**config.mk**
```make
export PLATFORM = ihp-sg13g2
export DESIGN_NAME = pe_acc
export DESIGN_NICKNAME = d
export VERILOG_FILES = /design/src/rtl/pe_acc.sv
export SDC_FILE = /design/constraint.sdc
export NUM_CORES = 1
export LEC_CHECK = 0
export BUFFER_PORTS_ARGS = -buffer_cell sg13g2_buf_1
export CAP_MARGIN = 20
export CORE_MARGIN = 22
export CORE_UTILIZATION = 40
export CTS_BUF_LIST = sg13g2_buf_2
export DETAILED_ROUTE_END_ITERATION = 12
export GPL_TIMING_DRIVEN = 0
export PLACE_DENSITY_LB_ADDON = 0.15
export SLEW_MARGIN = 20
export SYNTH_ARGS = -nofsm -noshare
export SYNTH_HDL_FRONTEND = slang
export SYNTH_SLANG_ARGS = --single-unit
export TNS_END_PERCENT = 10
```
**constraint.sdc**
```tcl
create_clock -name clk -period 10.5 [get_ports clk]
set_input_delay 2.1 -clock clk [delete_from_list [all_inputs] [get_ports clk]]
set_output_delay 2.1 -clock clk [all_outputs]
set_load 0.02 [all_outputs]
```
**src/rtl/pe_acc.sv**
```systemverilog
// rtl/pe_acc.sv - systolic-array processing element: MAC accumulator with column psum drain chain
module pe_acc #(
    parameter int DW     = 8,
    parameter int AW     = 24,
    parameter int SIGNED = 1,
    parameter int SAT    = 1
) (
    input  logic          clk,
    input  logic          reset,
    input  logic          clear,
    input  logic          drain,
    input  logic          chain_top,
    input  logic [DW-1:0] a_in,
    input  logic          a_vld_in,
    input  logic [DW-1:0] b_in,
    input  logic          b_vld_in,
    input  logic [AW-1:0] psum_in,
    input  logic          psum_vld_in,
    input  logic          psum_last_in,
    output logic [DW-1:0] a_out,
    output logic          a_vld_out,
    output logic [DW-1:0] b_out,
    output logic          b_vld_out,
    output logic [AW-1:0] psum_out,
    output logic          psum_vld_out,
    output logic          psum_last_out,
    output logic          busy,
    output logic          ovf
);
    localparam logic [1:0] IDLE    = 2'd0;
    localparam logic [1:0] COMPUTE = 2'd1;
    localparam logic [1:0] DRAIN   = 2'd2;

    localparam logic [AW-1:0] SMAX = {1'b0, {(AW-1){1'b1}}};
    localparam logic [AW-1:0] SMIN = {1'b1, {(AW-1){1'b0}}};

    logic [1:0]    state;
    logic          own_pending;
    logic [AW-1:0] acc;
    logic [AW-1:0] a_ext, b_ext, prod, clamp, acc_next;
    logic [AW:0]   sum;
    logic          mac, over, clear_acc;

    // Operands are extended to AW before multiplying; the true product fits in
    // 2*DW <= AW bits, so the low AW bits are already the extended product.
    assign a_ext = {{(AW-DW){(SIGNED != 0) && a_in[DW-1]}}, a_in};
    assign b_ext = {{(AW-DW){(SIGNED != 0) && b_in[DW-1]}}, b_in};
    assign prod  = a_ext * b_ext;
    assign sum   = {(SIGNED != 0) && acc[AW-1], acc} + {(SIGNED != 0) && prod[AW-1], prod};

    always_comb begin
        over     = 1'b0;
        clamp    = '1;
        acc_next = sum[AW-1:0];
        if (SIGNED != 0) begin
            over  = sum[AW] ^ sum[AW-1];
            clamp = sum[AW] ? SMIN : SMAX;
        end else begin
            over  = sum[AW];
        end
        if (over && SAT != 0)
            acc_next = clamp;
    end

    assign mac       = (state == COMPUTE) && a_vld_in && b_vld_in;
    assign clear_acc = (state != DRAIN) && clear && !drain;
    assign busy      = (state == DRAIN);

    always_ff @(posedge clk) begin
        if (reset) begin
            state         <= IDLE;
            own_pending   <= 1'b0;
            acc           <= '0;
            ovf           <= 1'b0;
            a_out         <= '0;
            a_vld_out     <= 1'b0;
            b_out         <= '0;
            b_vld_out     <= 1'b0;
            psum_out      <= '0;
            psum_vld_out  <= 1'b0;
            psum_last_out <= 1'b0;
        end else begin
            a_out         <= a_in;
            a_vld_out     <= a_vld_in;
            b_out         <= b_in;
            b_vld_out     <= b_vld_in;
            psum_out      <= '0;
            psum_vld_out  <= 1'b0;
            psum_last_out <= 1'b0;

            if (clear_acc) begin
                acc <= mac ? prod : '0;
                ovf <= 1'b0;
            end else if (mac) begin
                acc <= acc_next;
                if (over)
                    ovf <= 1'b1;
            end

            case (state)
                IDLE, COMPUTE: begin
                    if (drain) begin
                        state       <= DRAIN;
                        own_pending <= 1'b1;
                    end else if (clear) begin
                        state <= COMPUTE;
                    end
                end
                DRAIN: begin
                    // First DRAIN cycle emits our own result, then we relay the PEs above.
                    if (own_pending) begin
                        own_pending   <= 1'b0;
                        psum_out      <= acc;
                        psum_vld_out  <= 1'b1;
                        psum_last_out <= chain_top;
                        if (chain_top)
                            state <= IDLE;
                    end else if (psum_vld_in) begin
                        psum_out      <= psum_in;
                        psum_vld_out  <= 1'b1;
                        psum_last_out <= psum_last_in;
                        if (psum_last_in)
                            state <= IDLE;
                    end
                end
                default: state <= IDLE;
            endcase
        end
    end
endmodule

```
; ---- Word-level counts from Yosys, hierarchy flattened
; Index checks and enable logic that the tools add are counted.
[word_totals]
regBits = 72
input_bits = 49
out_inout_bits = 46
elab_cells = 57
[op_classes]
addsub = 1
mul = 1
n_eq_ne = 8
n_mux = 20
bitwise_logic = 2
reduce_logical = 14
[op_table]
columns = op, n
row1 = $mux 24, 7
row2 = $add 24x16->25, 1
row3 = $mul 8x8->16, 1
row4 = $mux 2, 6
row5 = $ne 3x2->1 const B, 2
row6 = $ne 3x3->1 const B, 2
row7 = $reduce_or 2->1, 3
row8 = $mux 1, 5
row9 = $logic_and 1x1->1, 4
row10 = $ne 2x2->1 const B, 2
row11 = $pmux 2 s2, 1
row12 = $reduce_and 2->1, 2
row13 = $reduce_and 4->1, 1
row14 = $reduce_bool 2->1, 2
row15 = $eq 2x1->1 const B, 1
row16 = $eq 2x2->1 const B, 1
row17 = $logic_not 2->1, 1
row18 = $pmux 1 s2, 1
row19 = $logic_not 1->1, 1
row20 = $not 1->1, 1
row21 = $xor 1x1->1, 1

; ---- Longest topological paths before layout
; Gate-level depths: netlist of run 1.
[depth]
ltp_word = 6
mapped_depth = 28
ltp_nobuf = 21

; ---- Least setup slack after synthesis of run 1
; Ideal clock, no wire load.
[synth_timing]
kind = input to register
from = in a_in[0]
to = reg acc[1]
setup_ps = 124
arrival_time_ps = 5286
required_time_ps = 10376
setup_slack_ps = 5089
path_stages = 26
path_buffers = 5
path_cell_list = buf_4 > nand2_1 > xor2_1 > nor4_1 > a21oi_1 > a221oi_1 > a22oi_1 > buf_2 > o21ai_1 > nand4_1 > and2_1 > buf_2 > xnor2_1 > a221oi_1 > o21ai_1 > nand4_1 > a221oi_1 > or2_2 > a21o_2 > buf_8 > a21oi_2 > buf_4 > nor4_2 > o21ai_1 > a21o_1 > a21oi_2
[synth_via]
elab_chain_cells = 6
word_cells_on_any_way = 8
classes_between = add/sub: 1 / mul: 1 / mux: 5 / bitwise: 1
[synth_rtl]
columns = item, line_no
row1 = from (decl), 13  ; input logic [DW-1:0] a_in,
row2 = $mul 8x8->16 (*), 48  ; assign prod = a_ext * b_ext;
row3 = $add 24x16->25, 49  ; assign sum = {(SIGNED != 0) && acc[AW-1], acc} + {(SIGNED != 0) && prod[AW-1], prod};
row4 = $mux 24 / $xor 1x1->1 (equally long branches), "57, 56"
row5 = $mux 24, 61  ; if (over && SAT != 0)
row6 = $mux 24, 94  ; end else if (mac) begin
row7 = $mux 24 (*), 91  ; if (clear_acc) begin
row8 = to (signal assigned), 92  ; acc <= mac ? prod : '0;
row9 = to (signal assigned), 95  ; acc <= acc_next;
row10 = to (decl), 39  ; logic [AW-1:0] acc;
; Mark *: on every way between the ends. The rest lies on a longest branch, timed or not. The select of a mux whose other input is x is not followed.
; A chain may end at the register's enable or synchronous reset.

; ---- Final worst setup path of run 1
[layout_timing]
from = in b_in[0]
to = reg acc[14]
[layout_via]
elab_chain_cells = 6
word_cells_on_any_way = 8
classes_between = add/sub: 1 / mul: 1 / mux: 5 / bitwise: 1
[layout_rtl]
columns = item, line_no
row1 = from (decl), 15  ; input logic [DW-1:0] b_in,
row2 = $mul 8x8->16 (*), 48
row3 = $add 24x16->25, 49
row4 = $mux 24 / $xor 1x1->1 (equally long branches), "57, 56"
row5 = $mux 24, 61
row6 = $mux 24, 94
row7 = $mux 24 (*), 91
; Marks and branches as above.

==> impl_metrics.env, run 1 <==
export IMPL_clkPwrFrac_pct=10.0
export IMPL_taps=0
export IMPL_finish_net_count=1499
export IMPL_min_period_ns=6.88
export IMPL_dieArea_mm2=0.0556
export IMPL_startpoint_type="input pin"
export IMPL_hold_class="flop to flop"
export IMPL_leakage_nw=1280
export IMPL_critPathKind="input pin to flop"
export IMPL_yosysSeqAreaShare_pct=24.0
export IMPL_tritoncts="built"
export IMPL_grt_ovfl_total=0
export IMPL_cts_made_buffers=17
export IMPL_ctsResizeCount=0
export IMPL_postSynthAreaPerCell_um2=12.2
export IMPL_drv_fanout=1
export IMPL_r2r_slack_ns=6.16
export IMPL_core_area_mm2=0.0362
export IMPL_num_vias=9046
export IMPL_avgRoutedWirePerCell_um=26.3
export IMPL_finalHoldViolations=0
export IMPL_antenna_cells=0
export IMPL_maxSlewHeadroom_pct=79.6
export IMPL_status="finished with violations"
export IMPL_cap_viol_max_count=0
export IMPL_insertion_delay_ns=0.34
export IMPL_cp_required_ns=10.69
export IMPL_cpMaxStageDelayCell="xnor2_1"
export IMPL_comb_power_share_pct=53.6
export IMPL_multi_input_area_mm2=0.00991
export IMPL_max_freq_mhz=145
export IMPL_track_usage_pct=9.04
export IMPL_rr_endpoint="acc[16]$_SDFFE_PP0P_"
export IMPL_violations="fanout limit"
export IMPL_die_h_um=236
export IMPL_start_util_pct=40.7
export IMPL_viasPerCell=6.21
export IMPL_p_int_w=0.000629
export IMPL_layout_drive_gt1_share_pct=4.60
export IMPL_remaining_drc_errors=0
export IMPL_cts_sinks=72
export IMPL_netSwitchingFraction_pct=39.4
export IMPL_die_x_um=236
export IMPL_worstPathBufferInverterCount=14
export IMPL_grt_max_degree=17
export IMPL_r2r_start="acc[0]$_SDFFE_PP0P_"
export IMPL_wl_um=38300
export IMPL_power_total_w=0.00104
export IMPL_clockBufferDepth=2
export IMPL_cp_end_kind="flop"
export IMPL_antenna_found_initial=0
export IMPL_drt_first_pass_iters=4
export IMPL_hold_buffers=0
export IMPL_synth_area_mm2=0.0147
export IMPL_reg2reg_depth=24
export IMPL_postCtsSetupBuffers=0
export IMPL_crit_top_cell="buf_1"
export IMPL_finalSetupViolations=0
export IMPL_port_buffers=81
export IMPL_drtAntennaViolNets=0
export IMPL_register_area_mm2=0.00353
export IMPL_slew_viol_final=0
export IMPL_hold_end="ovf$_SDFFE_PP0P_"
export IMPL_cts_clk_slew_worst_paths_ns=0.08
export IMPL_ys_types=35
export IMPL_hold_depth=2
export IMPL_first_global_vias=8868
export IMPL_crit_start="b_in[0]"
export IMPL_drtIter0Drc=567
export IMPL_path_max_fanout=8
export IMPL_fp_row_count=50
export IMPL_crit_family="buffers and inverters"
export IMPL_switching_power_w=0.000410
export IMPL_htree_num_levels=4
export IMPL_p_per_area_mw_per_mm2=62.9
export IMPL_syn_to_final_growth_pct=12.3
export IMPL_nFillCells=2335
export IMPL_synthCells=1209
export IMPL_fin_crit_sh_pct=65.5
export IMPL_synth_seq_cells=72
export IMPL_yosys_warnings=1
export IMPL_grt_pass1_wl_um=58600
export IMPL_gp_congestion=0.527
export IMPL_rsz0062_at_grt="false"
export IMPL_worst_pin_slew_ns=0.512
export IMPL_p_seq_share_pct=36.4
export IMPL_dp_hpwl_um=31700
export IMPL_fin_skew_ns=0.0267
export IMPL_worst_ep_arrival_time_ns=7.07
export IMPL_cts_root_buffer="buf_2"
export IMPL_setup_tns_ns=0
export IMPL_cpPeakStageDelay_ns=0.29
export IMPL_peakVddDrop_mv=1.28
export IMPL_ios=95
export IMPL_hp_start="ovf$_SDFFE_PP0P_"
==> worst max path at each step <==
stage	endpoint	depth (start not counted)	slack [ns]
floorplan	acc[1]$_SDFFE_PP0P_	26	5.09
global placement	acc[16]$_SDFFE_PP0P_	24	4.13
detailed placement	acc[14]$_SDFFE_PP0P_	33	3.38
CTS	acc[14]$_SDFFE_PP0P_	33	3.71
global route	acc[5]$_SDFFE_PP0P_	33	3.30
finish	acc[14]$_SDFFE_PP0P_	33	3.62
==> layer usage <==
layer	vias to the layer above	wire length [um]	GRT usage [%]	share of wire, %
Metal2	4159	18400	21.4	48
Metal5	-	0	0	0
Metal3	269	18100	15.0	47
Metal1	4618	-	-	-
Metal4	0	1810	0.548	4.7
==> area by class of cell <==
cell class	count	share of cell area, %
multi-input cells	987	59.9
flip-flops and latches	72	21.3
plain buffers	115	6.66
repair buffers	151	6.63
tie cells	72	3.16
inverters	34	1.12
clock buffers	17	0.933
clock inverters	8	0.263
==> stage by stage <==
step	hold slack, ns	worst slack [ns]	std cells	instance area, um2	utilization (%)
CTS	0.303	3.71	1456	16500	45.7
floorplan	0.266	5.09	1280	15200	-
global route	0.320	3.30	1456	16500	45.7
global placement	0.285	4.13	1361	15800	43.7
detailed placement	0.283	3.38	1431	16300	45.1
finish	0.302	3.62	1456	16500	45.7
==> synth_stat cells (all sizes together) <==
library cell	count	area, um2
nand2	136	998
nor2	125	907
o21ai	117	1060
buf	115	1100
a21oi	87	811
xnor2	84	1220
dfrbpq	72	3530
a22oi	62	673
nor2b	45	408
and2	41	372
inv	34	185
nand2b	34	308
a21o	32	408
a221oi	32	464
or2	32	292
xor2	30	435
nor3	23	209
nand3	20	181
nand4	20	218
mux2	16	290
nor4	15	174
nand3b	12	152
or3	8	102
and3	6	76.2
and4	5	72.6
or4	5	72.6
tiehi	1	7.26
==> registers in the layout (all words and copies together), names as in the netlist <==
| name | cells |
|---|---|
| psum_vld_out | 1 |
| acc | 24 |
| ovf | 1 |
| b_vld_out | 1 |
| a_vld_out | 1 |
| psum_last_out | 1 |
| psum_out | 24 |
| a_out | 8 |
| own_pending | 1 |
| state | 2 |
| b_out | 8 |
==> worst reg2reg max path, stage delays in order (launching register included) <==
cell	delay, ns
dfrbpq_1	0.18
buf_1	0.19
nand3b_1	0.13
o21ai_1	0.05
a221oi_1	0.16
a21o_1	0.18
nor2b_1	0.10
a221oi_1	0.31
o21ai_1	0.18
and3_1	0.12
or3_1	0.13
a221oi_1	0.27
a221oi_1	0.11
o21ai_1	0.14
nand4_1	0.23
a221oi_1	0.19
or2_2	0.13
a21o_2	0.11
buf_8	0.08
a21oi_2	0.05
buf_4	0.08
buf_1	0.17
nor4_2	0.48
nor2_1	0.17
a221oi_1	0.21
==> cells in the final DEF, fill, tap and decap left out <==
master    instances
a21o_1           31
a21o_2            1
a21oi_1          83
a21oi_2           4
a221oi_1         32
a22oi_1          62
and2_1           41
and3_1            6
and4_1            5
buf_1           226
buf_2            38
buf_4             9
buf_8            10
dfrbpq_1         72
inv_1            42
mux2_1           16
nand2_1         133
nand2_2           3
nand2b_1         34
nand3_1          20
nand3b_1         12
nand4_1          20
nor2_1          125
nor2b_1          45
nor3_1           23
nor4_1           14
nor4_2            1
o21ai_1         117
or2_1            31
or2_2             1
or3_1             8
or4_1             5
tiehi            72
xnor2_1          84
xor2_1           30
==> power by group through the flow <==
stage                     registers, W  clock network, W  logic, W
final                         0.000378          0.000104  0.000558
after floorplan               0.000389                 0  0.000421
after global placement        0.000386                 0  0.000536
after CTS                     0.000378          0.000107  0.000553
after detailed placement      0.000386                 0  0.000550
after global routing          0.000378          0.000118  0.000619
==> cells by family (layout without fill, tap and decap cells) <==
logic type      Yosys count  after routing  synth area share (%)
mux                      16             16                  1.97
compound gates          330            330                  23.2
flops                    72             72                  24.0
xor+xnor                114            114                  11.2
buf+inv                 149            325                  8.74
other cells               1             72                0.0493
simple gates            527            527                  30.8
No activity file was read; power rests on OpenSTA's default activity.
==> run 2: changes to the inputs <==
==> constraint.sdc (replaced) <==
create_clock -name clk -period 5.8 [get_ports clk]
set_input_delay 1.16 -clock clk [delete_from_list [all_inputs] [get_ports clk]]
set_output_delay 1.16 -clock clk [all_outputs]
set_load 0.02 [all_outputs]
==> impl_metrics.env, run 2 (synthesis gave the netlist of run 1 again) <==
export IMPL_status="finished with violations"
export IMPL_violations="fanout limit"
export IMPL_grt_pass1_wl_um=58700
export IMPL_core_area_mm2=0.0362
export IMPL_finish_utilization_pct=46.3
export IMPL_dieArea_mm2=0.0556
export IMPL_layout_drive_gt1_share_pct=5.69
export IMPL_crit_family="buffers and inverters"
export IMPL_startpoint_type="input pin"
export IMPL_worst_pin_slew_ns=0.513
export IMPL_drtIter0Drc=537
export IMPL_final_cell_mix="233 x buf_1, 132 x nand2_1, 125 x nor2_1"
export IMPL_critPathKind="input pin to flop"
export IMPL_min_period_ns=5.52
export IMPL_taps=0
export IMPL_drtAntennaViolNets=0
export IMPL_remaining_drc_errors=0
export IMPL_cp_end_kind="flop"
export IMPL_antenna_found_initial=0
export IMPL_cts_sinks=72
export IMPL_worst_ep_arrival_time_ns=5.71
export IMPL_track_usage_pct=9.04
export IMPL_metal3_length_um=18000
export IMPL_viasPerCell=6.16
export IMPL_final_common_cell="buf_1"
export IMPL_p_per_area_mw_per_mm2=117
export IMPL_insertion_delay_ns=0.34
export IMPL_hold_ws_ns=0.302
export IMPL_cpMaxStageDelayCell="xor2_1"
export IMPL_slew_viol_final=0
export IMPL_hold_class="flop to flop"
export IMPL_rsz0062_at_grt="false"
export IMPL_power_total_w=0.00196
export IMPL_first_global_vias=8881
export IMPL_gp_congestion=0.527
export IMPL_cap_viol_max_count=0
export IMPL_clockBufferDepth=2
export IMPL_path_max_fanout=8
export IMPL_metal2Wirelength_um=18400
export IMPL_num_vias=9094
export IMPL_htree_num_levels=4
export IMPL_hold_buffers=0
export IMPL_cts_clk_slew_worst_paths_ns=0.07
export IMPL_ios=95
export IMPL_die_h_um=236
export IMPL_fin_skew_ns=0.0254
export IMPL_antenna_cells=0
export IMPL_top_regs="acc x24, psum_out x24"
export IMPL_grt_ovfl_total=0
export IMPL_leakage_nw=1270
export IMPL_max_freq_mhz=181
export IMPL_cts_root_buffer="buf_2"
export IMPL_drv_fanout=1
export IMPL_finish_net_count=1520
export IMPL_fin_crit_sh_pct=95.1
export IMPL_cpPeakStageDelay_ns=0.24
export IMPL_cp_required_ns=5.99
export IMPL_avgRoutedWirePerCell_um=26.0
export IMPL_die_x_um=236
export IMPL_dp_hpwl_um=31700
export IMPL_maxSlewHeadroom_pct=79.5
export IMPL_grt_max_degree=17
export IMPL_cts_made_buffers=17
export IMPL_drt_first_pass_iters=4
export IMPL_wl_metal4_um=1910
export IMPL_finalHoldViolations=0
export IMPL_start_util_pct=40.7
export IMPL_fp_row_count=50
export IMPL_syn_to_final_growth_pct=13.7
export IMPL_tritoncts="built"
export IMPL_wl_um=38400
export IMPL_port_buffers=81
export IMPL_finalSetupViolations=0
export IMPL_peakVddDrop_mv=4.33
export IMPL_worstPathBufferInverterCount=15
export IMPL_crit_top_cell="buf_2"
## run 2: changes by cell type in the layout (fill, tap and decap cells not counted), sizes merged
cell  before  now
buf      283  304
## run 2: what timing repair did
| item | CTS | global route |
|---|---|---|
| endpoints found under the setup margin | 4 | 23 |
| pin swaps | 2 | 10 |
| endpoints found under the hold margin | 0 | 0 |
| resized for setup | 0 | 7 |
| setup buffers | 3 | 18 |
## run 2: final timing paths
kind	start	to	slack [ns]	cells past startpoint
setup / recovery	b_in[0]	acc[7]$_SDFFE_PP0P_	0.28	34
hold / removal	ovf$_SDFFE_PP0P_	ovf$_SDFFE_PP0P_	0.30	2
setup reg to reg	acc[0]$_SDFFE_PP0P_	acc[7]$_SDFFE_PP0P_	1.61	28
hold reg to reg	ovf$_SDFFE_PP0P_	ovf$_SDFFE_PP0P_	0.30	2
## run 2: final cells by class
| class | count | area, um2 |
|---|---|---|
| fillers | 2331 | 19500 |
| clock buffers | 17 | 154 |
| multi-input cells | 987 | 9920 |
| repair buffers | 172 | 1290 |
| flip-flops and latches | 72 | 3530 |
| inverters | 34 | 185 |
| tie cells | 72 | 523 |
| plain buffers | 115 | 1100 |
| clock inverters | 8 | 43.5 |
## run 2: routing by layer
metal	part of all wire [%]	vias up	GRT usage, %
Metal5	0.083	-	0
Metal4	5.0	6	0.540
Metal2	48	4162	21.4
Metal3	47	265	15.0
Metal1	-	4661	-
## run 2: power breakdown
part           internal (W)  switching [W]  total, W
Sequential         0.000682     0.00000339  0.000685
Clock             0.0000613       0.000124  0.000186
Combinational      0.000454       0.000634   0.00109
## run 2: tightest hold or removal path: cells and delay by family, from the launching register on
family                 cells  cell delay, ns
AOI/OAI and AO/OA          1            0.05
buffers and inverters      1            0.03
DFF                        1            0.20
## run 2: metrics by stage
| stage | area (um2) | std cells | setup TNS [ns] | setup slack (ns) |
|---|---|---|---|---|
| 2_1_floorplan | 15200 | 1280 | 0 | 1.33 |
| 4_1_cts | 16600 | 1459 | 0 | 0.0265 |
| 6_report | 16700 | 1477 | 0 | 0.284 |
| 3_5_place_dp | 16300 | 1431 | -5.46 | -0.380 |
| 3_3_place_gp | 15800 | 1361 | 0 | 0.370 |
| 5_1_grt | 16700 | 1477 | 0 | 0.000389 |
==> run 3: changes to the inputs <==
--- a/config.mk
+++ b/config.mk
@@ -5,6 +5,7 @@
 export SDC_FILE = /design/constraint.sdc
 export NUM_CORES = 1
 export LEC_CHECK = 0
+export ABC_AREA = 1
 export BUFFER_PORTS_ARGS = -buffer_cell sg13g2_buf_1
 export CAP_MARGIN = 20
 export CORE_MARGIN = 22
==> impl_metrics.env, run 3 <==
export IMPL_insertion_delay_ns=0.36
export IMPL_p_per_area_mw_per_mm2=144
export IMPL_grt_ovfl_total=0
export IMPL_crit_top_cell="nand2_2"
export IMPL_hold_ws_ns=0.306
export IMPL_tritoncts="built"
export IMPL_grt_pass1_wl_um=40500
export IMPL_r2r_slack_ns=2.26
export IMPL_fin_skew_ns=0.0270
export IMPL_drtIter0Drc=266
export IMPL_finish_utilization_pct=45.7
export IMPL_synth_top_area_cell="dfrbpq_1"
export IMPL_synth_seq_cells=72
export IMPL_peakVddDrop_mv=15.2
export IMPL_synth_commonest_cells="165 x nand2_1, 101 x inv_1, 101 x nor2_1"
export IMPL_postSynthAreaPerCell_um2=12.6
export IMPL_final_common_cell="nand2_1"
export IMPL_top_regs="acc x24, psum_out x24"
export IMPL_port_buffers=77
export IMPL_min_period_ns=5.05
export IMPL_first_global_vias=6331
export IMPL_leakage_nw=1090
export IMPL_startpoint_type="input pin"
export IMPL_synthCells=996
export IMPL_finish_net_count=1246
export IMPL_worst_pin_slew_ns=0.329
export IMPL_final_cell_mix="165 x nand2_1, 128 x buf_1, 109 x inv_1"
export IMPL_cts_sinks=72
export IMPL_critPathKind="input pin to flop"
export IMPL_ys_types=31
export IMPL_status="finished with violations"
export IMPL_rsz0062_at_grt="false"
export IMPL_finalHoldViolations=0
export IMPL_crit_path_end="acc[0]$_SDFFE_PP0P_"
export IMPL_htree_num_levels=4
export IMPL_drtAntennaViolNets=0
export IMPL_hold_buffers=0
export IMPL_cap_viol_max_count=0
export IMPL_avgRoutedWirePerCell_um=21.4
export IMPL_cp_required_ns=6.02
export IMPL_drv_fanout=1
export IMPL_synth_top_flop_cell="dfrbpq_1"
export IMPL_crit_start="a_in[2]"
export IMPL_synth_area_mm2=0.0125
export IMPL_violations="fanout limit"
export IMPL_worst_ep_arrival_time_ns=5.28
export IMPL_path_max_fanout=8
export IMPL_ctsResizeCount=0
export IMPL_yosysSeqAreaShare_pct=28.2
export IMPL_antenna_cells=0
export IMPL_wl_um=25700
export IMPL_post_synth_top_area_fraction_pct=28.2
export IMPL_fin_ws_ns=0.746
export IMPL_clockBufferDepth=2
export IMPL_slew_viol_final=0
export IMPL_layout_drive_gt1_share_pct=13.6
export IMPL_hold_class="flop to flop"
export IMPL_ios=95
export IMPL_track_usage_pct=7.23
export IMPL_cpPeakStageDelay_ns=0.23
export IMPL_syn_to_final_growth_pct=12.1
export IMPL_r2r_start="acc[1]$_SDFFE_PP0P_"
export IMPL_rr_endpoint="acc[0]$_SDFFE_PP0P_"
export IMPL_maxSlewHeadroom_pct=86.9
export IMPL_setup_tns_ns=0
export IMPL_num_vias=6319
export IMPL_die_h_um=221
export IMPL_place_ws_ns=0.393
export IMPL_remaining_drc_errors=0
export IMPL_start_util_pct=40.7
export IMPL_cts_made_buffers=17
export IMPL_drt_first_pass_iters=4
export IMPL_antenna_found_initial=0
export IMPL_postCtsSetupBuffers=0
export IMPL_yosysMostFrequentCell="nand2_1"
export IMPL_cts_clk_slew_worst_paths_ns=0.07
export IMPL_taps=0
export IMPL_synthTopCellsByArea="dfrbpq_1 28%, xnor2_1 11%, nand2_1 9.6%, nand2_2 7.2%, nor2_1 5.9%"
export IMPL_fp_row_count=46
export IMPL_max_freq_mhz=198
export IMPL_cp_end_kind="flop"
export IMPL_dieArea_mm2=0.0488
export IMPL_grt_max_degree=17
export IMPL_cpMaxStageDelayCell="xnor2_1"
export IMPL_dp_hpwl_um=21400
export IMPL_finalSetupViolations=0
export IMPL_core_area_mm2=0.0307
export IMPL_viasPerCell=5.25
export IMPL_die_x_um=221
export IMPL_yosys_warnings=1
export IMPL_cts_root_buffer="buf_2"
export IMPL_reg2reg_depth=36
export IMPL_fin_crit_sh_pct=87.1
export IMPL_gp_congestion=0.518
[run 3: changes by cell type in the layout (fill, tap and decap cells not counted), sizes merged, moves of 19 or more]
cell	delta
a22oi	-19
and2	-34
o21ai	-92
a21o	-25
nor3	-19
inv	+72
nand2	+112
buf	-132
a221oi	-32
nor2b	-20
nand3	+49
or2	-25
[run 3: cells by family after synthesis]
kind of cell | synth area share (%)
AND/OR/NAND/NOR | 33.7
buffers and inverters | 10.6
AO/OA/AOI/OAI | 12.6
XOR/XNOR | 14.9
flip-flops | 28.2
other | 0.0580
[run 3: layout make-up]
type / instances / area (um2)
Fill cell: 1965 / 16700
Multi-Input combinational cell: 773 / 7650
Sequential cell: 72 / 3530
Timing Repair Buffer: 111 / 806
Buffer: 44 / 724
Inverter: 106 / 597
Tie cell: 72 / 523
Clock buffer: 17 / 154
Clock inverter: 8 / 43.5
[run 3: critical path, delay by kind of cell]
kind | cells | cell delay [ns]
and+or+nand+nor | 29 | 2.50
buffers and inverters | 6 | 0.74
AOI/OAI and AO/OA | 4 | 0.50
xor gates and xnor gates | 2 | 0.39
[run 3: how the worst min path moves through the flow]
stage,startpoint,end,slack [ns],depth (start not counted)
after floorplan,state[0]$_SDFFE_PP0P_,state[0]$_SDFFE_PP0P_,0.28,2
after global placement,ovf$_SDFFE_PP0P_,ovf$_SDFFE_PP0P_,0.29,2
after detailed placement,ovf$_SDFFE_PP0P_,ovf$_SDFFE_PP0P_,0.30,2
after CTS,ovf$_SDFFE_PP0P_,ovf$_SDFFE_PP0P_,0.32,2
after global routing,ovf$_SDFFE_PP0P_,ovf$_SDFFE_PP0P_,0.36,2
final,ovf$_SDFFE_PP0P_,ovf$_SDFFE_PP0P_,0.31,2
[run 3: power breakdown]
part / total, W / internal (W) / switching, W
sequential: 0.000689 / 0.000684 / 0.00000489
combinational: 0.00114 / 0.000484 / 0.000660
clock: 0.000192 / 0.0000614 / 0.000130
total: 0.00202 / 0.00123 / 0.000794
[run 3: layer usage]
layer	vias to the layer above	wire length, um	share of wire [%]	global-route usage (%)
Metal1	3543	-	-	-
Metal4	0	536	2.1	0.101
Metal3	74	10600	41	10.8
Metal2	2702	14500	56	19.0
Metal5	-	0	0	0
[run 3: metrics by stage]
step / std cells / cell area (um2) / total power [W]
global route: 1203 / 14000 / 0.00219
floorplan: 1067 / 13000 / 0.00167
finish: 1203 / 14000 / 0.00202
CTS: 1203 / 14000 / 0.00203
global placement: 1144 / 13600 / 0.00181
detailed placement: 1178 / 13800 / 0.00184
